## config.mk

```make
export PLATFORM = ihp-sg13g2
export DESIGN_NAME = add_accum_pipe_flat
export DESIGN_NICKNAME = d
export VERILOG_FILES = /design/src/rtl/add_accum_pkg.sv /design/src/rtl/add_accum_if.sv /design/src/rtl/add_accum_stage.sv /design/src/rtl/add_accum_pipe.sv /design/src/flat_wrapper.sv
export SDC_FILE = /design/constraint.sdc
export NUM_CORES = 1
export LEC_CHECK = 0
export ABC_AREA = 1
export BUFFER_PORTS_ARGS = -buffer_cell sg13g2_buf_2
export CAP_MARGIN = 20
export CORE_UTILIZATION = 33
export CTS_BUF_LIST = sg13g2_buf_8
export CTS_CLUSTER_SIZE = 7
export DETAILED_ROUTE_END_ITERATION = 6
export PLACE_DENSITY = 0.54
export SKIP_CTS_REPAIR_TIMING = 1
export SLEW_MARGIN = 20
export SYNTH_ARGS = -nofsm -noshare
export SYNTH_HDL_FRONTEND = slang
export SYNTH_SLANG_ARGS = --single-unit
```

## constraint.sdc

```tcl
create_clock -name clk -period 2.3 [get_ports clk]
set_input_delay 0.115 -clock clk [delete_from_list [all_inputs] [get_ports clk]]
set_output_delay 0.115 -clock clk [all_outputs]
set_load 0.01 [all_outputs]
```

## src/rtl/add_accum_pkg.sv

```systemverilog
// add_accum_pipe shared types: opcodes, flag bundle, result beat.
// The default beat_t is sized for the legacy 8-bit datapath.
package add_accum_pkg;

  typedef enum logic [1:0] {
    OP_ADD  = 2'b00,
    OP_SUB  = 2'b01,
    OP_ACC  = 2'b10,
    OP_LOAD = 2'b11
  } op_e;

  typedef struct packed {
    logic carry;
    logic ovf;
    logic zero;
  } flags_t;

  localparam int unsigned W_DEF = 8;

  typedef struct packed {
    logic             valid;
    logic [W_DEF-1:0] y;
    flags_t           flags;
  } beat_t;

endpackage

```

## src/rtl/add_accum_if.sv

```systemverilog
// add_accum_pipe operand/result handshake bundle.
// slave = arithmetic block side, master = producer/consumer side.
interface add_accum_if #(
  parameter int unsigned W = 8
);
  import add_accum_pkg::*;

  logic         in_valid;
  logic         in_ready;
  logic [W-1:0] a;
  logic [W-1:0] b;
  op_e          op;
  logic         out_valid;
  logic         out_ready;
  logic [W-1:0] y;
  logic         carry;
  logic         ovf;
  logic         zero;
  logic [W-1:0] acc_q;

  modport slave (
    input  in_valid, a, b, op, out_ready,
    output in_ready, out_valid, y,
    output carry, ovf, zero, acc_q
  );

  modport master (
    output in_valid, a, b, op, out_ready,
    input  in_ready, out_valid, y,
    input  carry, ovf, zero, acc_q
  );

endinterface

```

## src/rtl/add_accum_stage.sv

```systemverilog
// add_accum_pipe: one enable-gated result-beat register.
// Synchronous active-low reset clears the whole beat.
module add_accum_stage
  import add_accum_pkg::*;
#(
  parameter type T = beat_t
) (
  input  logic clk,
  input  logic rst_n,
  input  logic en,
  input  T     d_i,
  output T     q_o
);

  T beat_q;
  T beat_d;

  always_comb begin
    beat_d = beat_q;
    if (en) beat_d = d_i;
  end

  always_ff @(posedge clk) begin
    if (!rst_n) beat_q <= '0;
    else        beat_q <= beat_d;
  end

  assign q_o = beat_q;

endmodule

```

## src/rtl/add_accum_pipe.sv

```systemverilog
// add_accum_pipe: W-bit add/sub/accumulate with STAGES-deep result pipe.
// Define ADD_ACCUM_SATURATE_EN for unsigned saturation of the result.
module add_accum_pipe
  import add_accum_pkg::*;
#(
  parameter int unsigned W      = 8,
  parameter int unsigned STAGES = 1
) (
  input logic      clk,
  input logic      rst_n,
  add_accum_if.slave bus
);

  typedef struct packed {
    logic         valid;
    logic [W-1:0] y;
    flags_t       flags;
  } beat_w_t;

  logic         adv;
  logic         accept;
  logic [W-1:0] opa;
  logic [W-1:0] opb;
  logic         cin;
  logic [W:0]   sum;
  logic [W-1:0] res;
  flags_t       fl;
  logic [W-1:0] acc_q;
  logic [W-1:0] acc_d;
  beat_w_t      s_in;
  beat_w_t      s_q [STAGES];

  // The whole pipe moves as one; a stalled tail freezes every stage.
  assign adv    = !s_q[STAGES-1].valid || bus.out_ready;
  assign accept = bus.in_valid && adv;

  always_comb begin
    opa = bus.a;
    opb = bus.b;
    cin = 1'b0;
    unique case (1'b1)
      (bus.op == OP_SUB): begin
        opb = ~bus.b;
        cin = 1'b1;
      end
      (bus.op == OP_ACC): begin
        opa = acc_q;
        opb = bus.a;
      end
      (bus.op == OP_LOAD): opb = '0;
      default: ;
    endcase
    sum = {1'b0, opa} + {1'b0, opb} + {{W{1'b0}}, cin};
  end

  always_comb begin
    res      = sum[W-1:0];
    fl.carry = sum[W];
    fl.ovf   = (opa[W-1] == opb[W-1]) &&
               (res[W-1] != opa[W-1]);
    if (bus.op == OP_SUB) fl.carry = !sum[W];
    if (bus.op == OP_LOAD) begin
      fl.carry = 1'b0;
      fl.ovf   = 1'b0;
    end
`ifdef ADD_ACCUM_SATURATE_EN
    // Flags keep the raw condition; only y is clamped.
    if (fl.carry) res = (bus.op == OP_SUB) ? '0 : '1;
`endif
    fl.zero = (res == '0);
  end

  always_comb begin
    acc_d = acc_q;
    if (accept && (bus.op == OP_ACC || bus.op == OP_LOAD))
      acc_d = res;
  end

  always_ff @(posedge clk) begin
    if (!rst_n) acc_q <= '0;
    else        acc_q <= acc_d;
  end

  always_comb begin
    s_in.valid = accept;
    s_in.y     = res;
    s_in.flags = fl;
  end

  for (genvar i = 0; i < STAGES; i++) begin : g_pipe
    if (i == 0) begin : g_first
      add_accum_stage #(.T(beat_w_t)) u_stage (
        .clk   (clk),
        .rst_n (rst_n),
        .en    (adv),
        .d_i   (s_in),
        .q_o   (s_q[i])
      );
    end else begin : g_next
      add_accum_stage #(.T(beat_w_t)) u_stage (
        .clk   (clk),
        .rst_n (rst_n),
        .en    (adv),
        .d_i   (s_q[i-1]),
        .q_o   (s_q[i])
      );
    end
  end

  assign bus.in_ready  = adv;
  assign bus.out_valid = s_q[STAGES-1].valid;
  assign bus.y         = s_q[STAGES-1].y;
  assign bus.carry     = s_q[STAGES-1].flags.carry;
  assign bus.ovf       = s_q[STAGES-1].flags.ovf;
  assign bus.zero      = s_q[STAGES-1].flags.zero;
  assign bus.acc_q     = acc_q;

endmodule

```

## src/flat_wrapper.sv

```systemverilog
// flat-port wrapper written by rule: the top's interface ports become plain ports
module add_accum_pipe_flat import add_accum_pkg::*;
#(
  parameter int unsigned W      = 8,
  parameter int unsigned STAGES = 1
)
  (clk, rst_n, bus_in_valid, bus_a, bus_b, bus_op, bus_out_ready, bus_in_ready, bus_out_valid, bus_y, bus_carry, bus_ovf, bus_zero, bus_acc_q);
  add_accum_if #(.W(W)) bus_i ();
  input logic clk;
  input logic rst_n;
  input wire logic [$bits(bus_i.in_valid)-1:0] bus_in_valid;
  input wire logic [$bits(bus_i.a)-1:0] bus_a;
  input wire logic [$bits(bus_i.b)-1:0] bus_b;
  input wire logic [$bits(bus_i.op)-1:0] bus_op;
  input wire logic [$bits(bus_i.out_ready)-1:0] bus_out_ready;
  output wire logic [$bits(bus_i.in_ready)-1:0] bus_in_ready;
  output wire logic [$bits(bus_i.out_valid)-1:0] bus_out_valid;
  output wire logic [$bits(bus_i.y)-1:0] bus_y;
  output wire logic [$bits(bus_i.carry)-1:0] bus_carry;
  output wire logic [$bits(bus_i.ovf)-1:0] bus_ovf;
  output wire logic [$bits(bus_i.zero)-1:0] bus_zero;
  output wire logic [$bits(bus_i.acc_q)-1:0] bus_acc_q;
  assign bus_i.in_valid = bus_in_valid;
  assign bus_i.a = bus_a;
  assign bus_i.b = bus_b;
  assign bus_i.op = bus_op;
  assign bus_i.out_ready = bus_out_ready;
  assign bus_in_ready = bus_i.in_ready;
  assign bus_out_valid = bus_i.out_valid;
  assign bus_y = bus_i.y;
  assign bus_carry = bus_i.carry;
  assign bus_ovf = bus_i.ovf;
  assign bus_zero = bus_i.zero;
  assign bus_acc_q = bus_i.acc_q;
  add_accum_pipe #(.W(W), .STAGES(STAGES)) u_core (.clk(clk), .rst_n(rst_n), .bus(bus_i));
endmodule
```

==> results.md, run 1 <==
* Element type at the critical path start: input pin
* DRT Pass-1 Iters at 4
* Via count at between 1000 and 1500
* CTS root buf: buf_8
* Ys Warns at 1
* CTS tree: built
* Fraction of layout cells with a size suffix above 1 at ~29%
* Total congestion overflow at 0
* Top Ports at 43
* Die Height at ~120 um
* Status: complete, no violations
* Dpl hpwl at around 4300 um
* Place WS at between 0.4 and 0.5 ns
* Maximum vdd drop at ~3.2 mV
* DR WL/cell at a little over 20 um
* Hold/Removal Path Class: in -> reg
* DR WL Metal3 at a little over 2000 um
* Clock latency on the worst-skew pair at 0.14 ns
* Critical Path AT at ~1.7 ns
* Syn-to-layout area delta at 24.9%
* Initial antenna violation count at 0
* Die area at ~15000 um2
* # nets final at about 270
* Post-synth top area share at between 30% and 40%
* Worst slew margin at just under 90%
* Fill cells at between 400 and 500
* Synth Instances at around 180
* WL Metal2 at between 2000 and 3000 um
* Synthesized cell area at 2510 um2
* Ant diodes at 0
* Vias in the first global route at approximately 1300
* Maximum clock frequency at ~0.60 GHz
* Clock skew at 0.00152 ns
* Final WS setup at 0.621 ns
* Post-Route WL at approximately 5000 um
* Crit-path max FO at 8
* 1st-iter DRT viols at 70
* Via density at 5.08
* Global-route wire length before repair at 8240 um
* Uppermost layer routed: Metal4
* Final setup viols at 0
* # H-tree levels at 2
* Final setup TNS at 0 ns
* Leak Pwr at 266 nW
* RSZ-0062 raised after global routing: false
* # rows at 22
* Pins over their fanout limit at 0
* Clk slew on worst S/H paths at around 0.03 ns
* Initial Util at between 30% and 40%
* Port bufs at between 40 and 50
* # Taps at 0
* Inserted Clock Buffers at 5
* Clock sink total at 20
* Slew Viols, Final at 0
* Area leader, netlist: dfrbpq_1
* Post-route ant nets at 0
* Die Wd at 122 um
* Post-layout min period at ~1.7 ns
* Post-Syn Area per Cell at between 10 and 15 um2
* Area contributors post-synth: dfrbpq_1 (39%), o21ai_1 (9.4%), a21oi_1 (6.9%), nand2b_1 (6.9%), nand2_2 (6.5%)
* Max-Cap Viols at 0
* Commonest cells in the synthesized netlist: o21ai_1 (26), dfrbpq_1 (20), a21oi_1 (19), nand2_1 (19), nand2b_1 (19)
* Period utilisation layout at 73.0%
* RePlAce Congestion at around 0.47
* Total Power at 1.00 mW
* Synth Flop Type: dfrbpq_1
* WP data required at roughly 2.3 ns
* Critical path class: in -> reg
* Drc violations at 0
* Share of the yosys chip area belonging to registers at roughly two fifths
* Gr usage total at 5.03%
* WL Metal4 at between 15 and 20 um
* Slew @ Worst Pin at between 0.3 and 0.4 ns
* Core area at ~7200 um2
* Crit. End Element: register
* Largest net degree at the start of global routing at 9
* Yosys cell types at 26
* Top-count cell post-synth: o21ai_1
* Synthesized flop and latch total at 20
* PwrDens at 319 nW/um2
* Hold Fails Final Rpt at 0
* Maximum clock path buffer count at 2
## cells by family after synthesis
group                     share of synthesized area, %
and+or+nand+nor                                   28.6
AOI/OAI and AO/OA                                 17.9
buffers and inverters                             6.15
DFF                                               39.0
xor gates and xnor gates                          8.10
other                                            0.289
## layout make-up
type / count / area, um2 / area share (%)
inverter: 15 / 92.5 / 2.95
tie: 20 / 145 / 4.63
clock buffer: 5 / 118 / 3.76
multi-input combinational: 140 / 1370 / 43.6
sequential: 20 / 980 / 31.3
timing repair buffer: 49 / 432 / 13.8
## power breakdown
group	switching [mW]	internal, mW	total (mW)
Sequential	0.0150	0.522	0.537
Clock	0.0878	0.160	0.248
Combinational	0.124	0.0921	0.216
## layer usage
| layer | global-route usage (%) | vias to the layer above |
|---|---|---|
| Metal4 | 0 | 0 |
| Metal3 | 7.63 | 8 |
| Metal1 | - | 729 |
| Metal2 | 13.2 | 528 |
| Metal5 | 0 | - |
## final timing paths
check                                                        startpoint                                      end  slack [ns]  cells past startpoint
worst min register to register  u_core.g_pipe[0].g_first.u_stage.q_o[0]  u_core.g_pipe[0].g_first.u_stage.q_o[0]        0.32                      2
worst max register to register                      u_core.bus.acc_q[0]  u_core.g_pipe[0].g_first.u_stage.q_o[0]        0.68                     19
worst min-delay path                                              rst_n                      u_core.bus.acc_q[1]        0.17                      3
worst max-delay path                                          bus_op[1]  u_core.g_pipe[0].g_first.u_stage.q_o[0]        0.62                     19
## layout by cell type, fill, tap and decap left out, types with 2 or more instances in the layout
cell type	count
a21oi_1	19
buf_1	7
buf_2	42
buf_8	5
dfrbpq_1	20
inv_1	13
inv_4	2
nand2_1	19
nand2_2	15
nand2b_1	19
nand3_1	10
nor2_2	3
nor2b_1	4
nor3_1	3
o21ai_1	26
tiehi	20
xnor2_1	8
xor2_1	6
## state kept, by name (all words and copies together) (netlist names)
signal                             count
u_core.bus.acc_q                       8
u_core.g_pipe.g_first.u_stage.q_o     12
## per-stage QoR
step	hold slack, ns	utilization [%]	std cells	area (um2)
global route	0.180	43.4	249	3140
finish	0.169	43.4	249	3140
global placement	0.310	41.8	244	3020
CTS	0.172	43.4	249	3140
floorplan	0.232	-	201	2650
detailed placement	0.307	41.8	244	3020
## critical path, stage by stage
cell and delay [ns]:
buf_2 0.10, nor2_2 0.19, inv_1 0.18, o21ai_1 0.17, nand2_1 0.09, nand2_2 0.05, nand2_2 0.05, nand2_2 0.05
nand2_2 0.05, nand2_2 0.04, nand2_2 0.05, nand2_2 0.04, nand2_2 0.05, nand2_2 0.05, nand2_2 0.06, nand2_2 0.04
xor2_1 0.20, nand2_2 0.08, a21oi_2 0.06
No activity file was read; power rests on OpenSTA's default activity.
==> inputs of run 2 (changes only) <==
--- a/config.mk
+++ b/config.mk
@@ -5,14 +5,14 @@
 export SDC_FILE = /design/constraint.sdc
 export NUM_CORES = 1
 export LEC_CHECK = 0
-export ABC_AREA = 1
+export ABC_AREA = 0
 export BUFFER_PORTS_ARGS = -buffer_cell sg13g2_buf_2
 export CAP_MARGIN = 20
 export CORE_UTILIZATION = 33
 export CTS_BUF_LIST = sg13g2_buf_8
 export CTS_CLUSTER_SIZE = 7
 export DETAILED_ROUTE_END_ITERATION = 6
-export PLACE_DENSITY = 0.54
+export PLACE_DENSITY = 0.55
 export SKIP_CTS_REPAIR_TIMING = 1
 export SLEW_MARGIN = 20
 export SYNTH_ARGS = -nofsm -noshare
==> constraint.sdc (replaced) <==
create_clock -name clk -period 1.5 [get_ports clk]
set_input_delay 0.075 -clock clk [delete_from_list [all_inputs] [get_ports clk]]
set_output_delay 0.075 -clock clk [all_outputs]
set_load 0.01 [all_outputs]
==> results.md, run 2 <==
* Post-Route WL at 6320 um
* Reg2Reg Depth at 11
* Fin Hold WS at 0.142 ns
* Synth Flop Type: dfrbpq_1
* CTS root buf: buf_8
* Critical path class: reg -> reg
* RR Startpoint: u_core.bus.acc_q[0]
* # H-tree levels at 2
* Compound-cell area share of the yosys netlist at a little over 20%
* Period utilisation layout at 100%
* 1st-iter DRT viols at slightly above 70
* Synthesized-area fraction occupied by and/or/nand/nor cells at 25.6%
* Total Power at 1.56 mW
* Vias in the first global route at between 1500 and 2000
* Leading cell type in the layout, fill and taps excluded: buf_1
* Top Ports at between 40 and 50
* Pins over their fanout limit at 0
* Ant diodes at 0
* Initial Util at approximately 35%
* RSZ-0062 raised after global routing: true
* RePlAce Congestion at roughly 0.49
* Area contributors post-synth: dfrbpq_1 (36%), nand2_1 (7.8%), a21oi_1 (7.0%), xnor2_1 (7.0%), a22oi_1 (4.0%)
* Core area at around 7800 um2
* Slew @ Worst Pin at 0.315 ns
* Largest register FFs at 12
* # nets final at 340
* Via count at 1616
* Crit-path max FO at 4
* Worst Hold Launch: rst_n
* Critical Path AT at roughly 1.5 ns
* PwrDens at about 410 nW/um2
* Post-synth top area share at approximately 36%
* Maximum clock path buffer count at 2
* Clock sink total at 20
* # rows at 23
* CTS tree: built
* Maximum vdd drop at ~2.8 mV
* Drc violations at 0
* WP data required at ~1.5 ns
* Global-route wire length before repair at 10100 um
* Leak Pwr at approximately 260 nW
* RR Endpoint: u_core.g_pipe[0].g_first.u_stage.q_o[0]
* Die area at 15800 um2
* Maximum clock frequency at between 0.6 and 0.7 GHz
* DR WL/cell at approximately 20 um
* Final setup viols at 1
* Top-count cell post-synth: nand2_1
* Slew Viols, Final at 0
* Status: finished, violations left
* Hold Path Depth at 3
* Ys Warns at 1
* Fill cells at approximately 520
* Final WS setup at -0.00644 ns
* Clock latency on the worst-skew pair at around 0.14 ns
* Port bufs at 42
* Synthesized flop and latch total at 20
* Commonest cells in the synthesized netlist: nand2_1 (29), a21oi_1 (21), dfrbpq_1 (20)
* Post-route ant nets at 0
* Yosys cell types at 28
* Xor-xnor portion of the synthesized cell area at between 10 and 15%
* Syn-to-layout area delta at 40.1%
* Element type at the critical path start: register
* Die Wd at around 130 um
* Worst slew margin at 87.4%
* Dpl hpwl at 5220 um
* Failing checks: setup timing
* DRT Pass-1 Iters at 4
* Die Height at between 100 and 150 um
* Inserted Clock Buffers at 5
* Total congestion overflow at 0
* Via density at 5.11
* Gr usage total at 5.66%
* Most frequent cells in the layout: buf_1 (50), buf_2 (49), nand2_1 (29), tiehi (20)
* # Taps at 0
* Share of the yosys chip area belonging to registers at between 30 and 40%
* Crit. End Element: register
* Largest net degree at the start of global routing at 9
* Synth Instances at a little under 200
* Initial antenna violation count at 0
* Hold/Removal Path Class: in -> reg
* Fraction of layout cells with a size suffix above 1 at between 20% and 30%
* Post-Syn Area per Cell at roughly 14 um2
* Flop2flop setup slack at -0.006 ns
* Final setup TNS at -0.00644 ns
* Mux contribution to synthesized area at under 10%
* Max-Cap Viols at 0
* Place WS at -0.106 ns
* Hold Fails Final Rpt at 0
* Clk slew on worst S/H paths at ~0.03 ns
* Area leader, netlist: dfrbpq_1
* Synthesized cell area at about 2700 um2
* Largest family of logic cells by synthesized area: simple AND/OR/NAND/NOR gates
* Clock skew at ~0.0016 ns
* Post-layout min period at roughly 1.5 ns
* WHS Endpoint: u_core.g_pipe[0].g_first.u_stage.q_o[1]
[run 2: how the worst max path moves through the flow]
stage,from,endpoint,slack (ns)
finish,u_core.bus.acc_q[0],u_core.g_pipe[0].g_first.u_stage.q_o[0],-0.006
global route,u_core.bus.acc_q[0],u_core.g_pipe[0].g_first.u_stage.q_o[9],-0.1
detailed placement,bus_op[0],u_core.g_pipe[0].g_first.u_stage.q_o[9],-0.11
CTS,u_core.bus.acc_q[0],u_core.g_pipe[0].g_first.u_stage.q_o[9],-0.009
global placement,bus_op[0],u_core.g_pipe[0].g_first.u_stage.q_o[9],-0.09
floorplan,u_core.bus.acc_q[0],u_core.g_pipe[0].g_first.u_stage.q_o[0],0.006
[run 2: through the flow]
| step | cell area (um2) | utilization, % | cells |
|---|---|---|---|
| 3_5_place_dp | 3540 | 45.1 | 300 |
| 2_1_floorplan | 2850 | - | 217 |
| 4_1_cts | 3660 | 46.6 | 305 |
| 5_1_grt | 3800 | 48.4 | 316 |
| 3_3_place_gp | 3540 | 45.1 | 300 |
| 6_report | 3800 | 48.4 | 316 |
[run 2: critical path, stage by stage, from the launching register on]
cell and delay, ns:
dfrbpq_1 0.17, nor2b_2 0.09, a221oi_1 0.14, a221oi_1 0.06, buf_2 0.11, a21o_2 0.16, buf_1 0.08, o21ai_1 0.13
a221oi_1 0.10, buf_2 0.11, nor4_1 0.11, a21o_1 0.13
[run 2: cell families after synthesis]
| kind of cell | Yosys count |
|---|---|
| flip-flops | 20 |
| AND/OR/NAND/NOR | 80 |
| XOR/XNOR | 19 |
| buffers and inverters | 21 |
| AO/OA/AOI/OAI | 53 |
| multiplexers | 4 |
| other | 1 |
[run 2: layout make-up]
| cell class | count | area, um2 | area share, % |
|---|---|---|---|
| repair buffers | 102 | 860 | 22.6 |
| tie cells | 20 | 145 | 3.82 |
| clock buffers | 5 | 118 | 3.11 |
| inverters | 13 | 70.8 | 1.86 |
| flip-flops and latches | 20 | 982 | 25.8 |
| multi-input cells | 156 | 1620 | 42.7 |
[run 2: layer usage]
layer	vias up	GRT usage [%]	wire length [um]
Metal2	685	14.3	3450
Metal3	8	8.96	2850
Metal1	923	-	-
Metal5	-	0	0
Metal4	0	0	24
[run 2: power breakdown]
group / switching (mW) / internal [mW]
sequential: 0.0191 / 0.785
combinational: 0.192 / 0.181
clock: 0.135 / 0.245
total: 0.346 / 1.21
==> inputs of run 3 (changes only) <==
--- a/config.mk
+++ b/config.mk
@@ -12,7 +12,7 @@
 export CTS_BUF_LIST = sg13g2_buf_8
 export CTS_CLUSTER_SIZE = 7
 export DETAILED_ROUTE_END_ITERATION = 6
-export PLACE_DENSITY = 0.55
+export PLACE_DENSITY = 0.53
 export SKIP_CTS_REPAIR_TIMING = 1
 export SLEW_MARGIN = 20
 export SYNTH_ARGS = -nofsm -noshare
==> constraint.sdc (replaced) <==
create_clock -name clk -period 1.6 [get_ports clk]
set_input_delay 0.08 -clock clk [delete_from_list [all_inputs] [get_ports clk]]
set_output_delay 0.08 -clock clk [all_outputs]
set_load 0.01 [all_outputs]
==> results.md, run 3 (synthesized netlist as in run 2, its figures left out) <==
* Status: complete, no violations
* CP Capture Point: u_core.g_pipe[0].g_first.u_stage.q_o[0]
* Initial Util at between 30 and 40%
* Hold Fails Final Rpt at 0
* Port bufs at 42
* Reg2Reg Depth at 9
* Dpl hpwl at between 5000 and 6000 um
* Sequential fraction of design power at approximately 53%
* Via density at roughly 5.5
* Element type at the critical path start: register
* Die Wd at between 100 and 150 um
* Pins over their fanout limit at 0
* Period utilisation layout at approximately 91%
* Worst Setup SP: u_core.bus.acc_q[0]
* Initial antenna violation count at 0
* Die area at about 16000 um2
* Slew Viols, Final at 0
* RR Startpoint: u_core.bus.acc_q[0]
* Hold/Removal Path Class: in -> reg
* Clock latency on the worst-skew pair at between 0.1 and 0.15 ns
* Maximum clock path buffer count at 2
* Max-Cap Viols at 0
* RSZ-0062 raised after global routing: false
* Comb power frac at a little over a fifth
* Post-DP Area at 3310 um2
* Gr usage total at about 5.7%
* Switch share at between 20% and 30%
* # H-tree levels at 2
* Final WS setup at around 0.14 ns
* Core area at 7850 um2
* Place WS at -0.0367 ns
* Slew @ Worst Pin at 0.303 ns
* Final Util at between 40% and 50%
* Most frequent cells in the layout: buf_2 (45), nand2_1 (29), buf_1 (21), a21oi_1 (20), tiehi (20)
* RR Endpoint: u_core.g_pipe[0].g_first.u_stage.q_o[0]
* Syn-to-layout area delta at 28.7%
* Internal Power at about 1.1 mW
* Die Height at 126 um
* Clock power frac at roughly a quarter
* Final setup viols at 0
* Clock sink total at 20
* Critical Path AT at between 1 and 1.5 ns
* Via count at 1528
* Switching pwr at approximately 0.31 mW
* PwrDens at slightly above 400 nW/um2
* 1st-iter DRT viols at 86
* Top Ports at 43
* Total congestion overflow at 0
* Worst slew margin at 87.9%
* Critical path class: reg -> reg
* CTS root buf: buf_8
* Clock skew at 0.00143 ns
* Maximum vdd drop at around 2.5 mV
* DR WL/cell at between 20 and 25 um
* Maximum clock frequency at slightly below 0.7 GHz
* Inserted Clock Buffers at 5
* # Taps at 0
* Vias in the first global route at ~1600
* Largest register FFs at 12
* Post-route ant nets at 0
* Post-Route WL at a little over 6000 um
* WP data required at between 1.5 and 2 ns
* Ant diodes at 0
* Post-layout min period at around 1.5 ns
* Leak Pwr at ~280 nW
* Finished Layout Cells at 280
* Global-route wire length before repair at roughly 10000 um
* RePlAce Congestion at approximately 0.49
* DRT Pass-1 Iters at 4
* Flop2flop setup slack at 0.14 ns
* Crit. End Element: register
* DP Cell Count at between 200 and 300
* Crit-path max FO at 4
* Leading cell type in the layout, fill and taps excluded: buf_2
* Clk slew on worst S/H paths at 0.03 ns
* Final Cell Area at 3490 um2
* # nets final at 304
* # rows at 23
* CTS tree: built
* Largest net degree at the start of global routing at 9
* Fraction of layout cells with a size suffix above 1 at ~20%
* Drc violations at 0
run 3: cell count changes in the layout (fill, tap and decap cells not counted), sizes merged:
cell  change
buf      -36
run 3: power by group through the flow:
| stage | clock network (mW) | logic, mW | registers [mW] |
|---|---|---|---|
| finish | 0.357 | 0.311 | 0.755 |
| global route | 0.391 | 0.352 | 0.760 |
| CTS | 0.368 | 0.306 | 0.756 |
| detailed placement | 0 | 0.304 | 0.761 |
| global placement | 0 | 0.305 | 0.762 |
| floorplan | 0 | 0.181 | 0.765 |
run 3: area by class of cell:
class / instances / area, um2
Sequential cell: 20 / 982
Fill cell: 519 / 4360
Clock buffer: 5 / 118
Timing Repair Buffer: 66 / 561
Multi-Input combinational cell: 156 / 1610
Inverter: 13 / 70.8
Tie cell: 20 / 145
run 3: worst min-delay path by stage:
stage,start,endpoint,cells after the start
5_1_grt,rst_n,u_core.bus.acc_q[2],2
3_5_place_dp,u_core.g_pipe[0].g_first.u_stage.q_o[3],u_core.g_pipe[0].g_first.u_stage.q_o[3],2
6_report,rst_n,u_core.bus.acc_q[2],2
3_3_place_gp,u_core.g_pipe[0].g_first.u_stage.q_o[6],u_core.g_pipe[0].g_first.u_stage.q_o[6],2
4_1_cts,rst_n,u_core.bus.acc_q[2],2
2_1_floorplan,rst_n,u_core.g_pipe[0].g_first.u_stage.q_o[11],2
run 3: metal layers:
| metal | GRT usage (%) | routed length, um | up-vias |
|---|---|---|---|
| Metal4 | 0 | 37 | 0 |
| Metal2 | 14.7 | 3400 | 666 |
| Metal3 | 8.73 | 2680 | 12 |
| Metal5 | 0 | 0 | - |
| Metal1 | - | - | 850 |
run 3: worst max-delay path, stage by stage (launching register included):
cell,delay [ns]
dfrbpq_2,0.19
nor2b_2,0.12
a22oi_1,0.07
a221oi_1,0.20
buf_2,0.15
a21oi_1,0.09
a22oi_1,0.14
o21ai_1,0.14
a22oi_1,0.11
a21o_1,0.12
run 3: per-stage QoR:
stage	TNS, ns	power (mW)	hold slack [ns]
global route	0	1.50	0.164
global placement	-0.0460	1.07	0.289
floorplan	0	0.945	0.165
finish	0	1.42	0.146
detailed placement	-0.0767	1.07	0.292
CTS	0	1.43	0.145
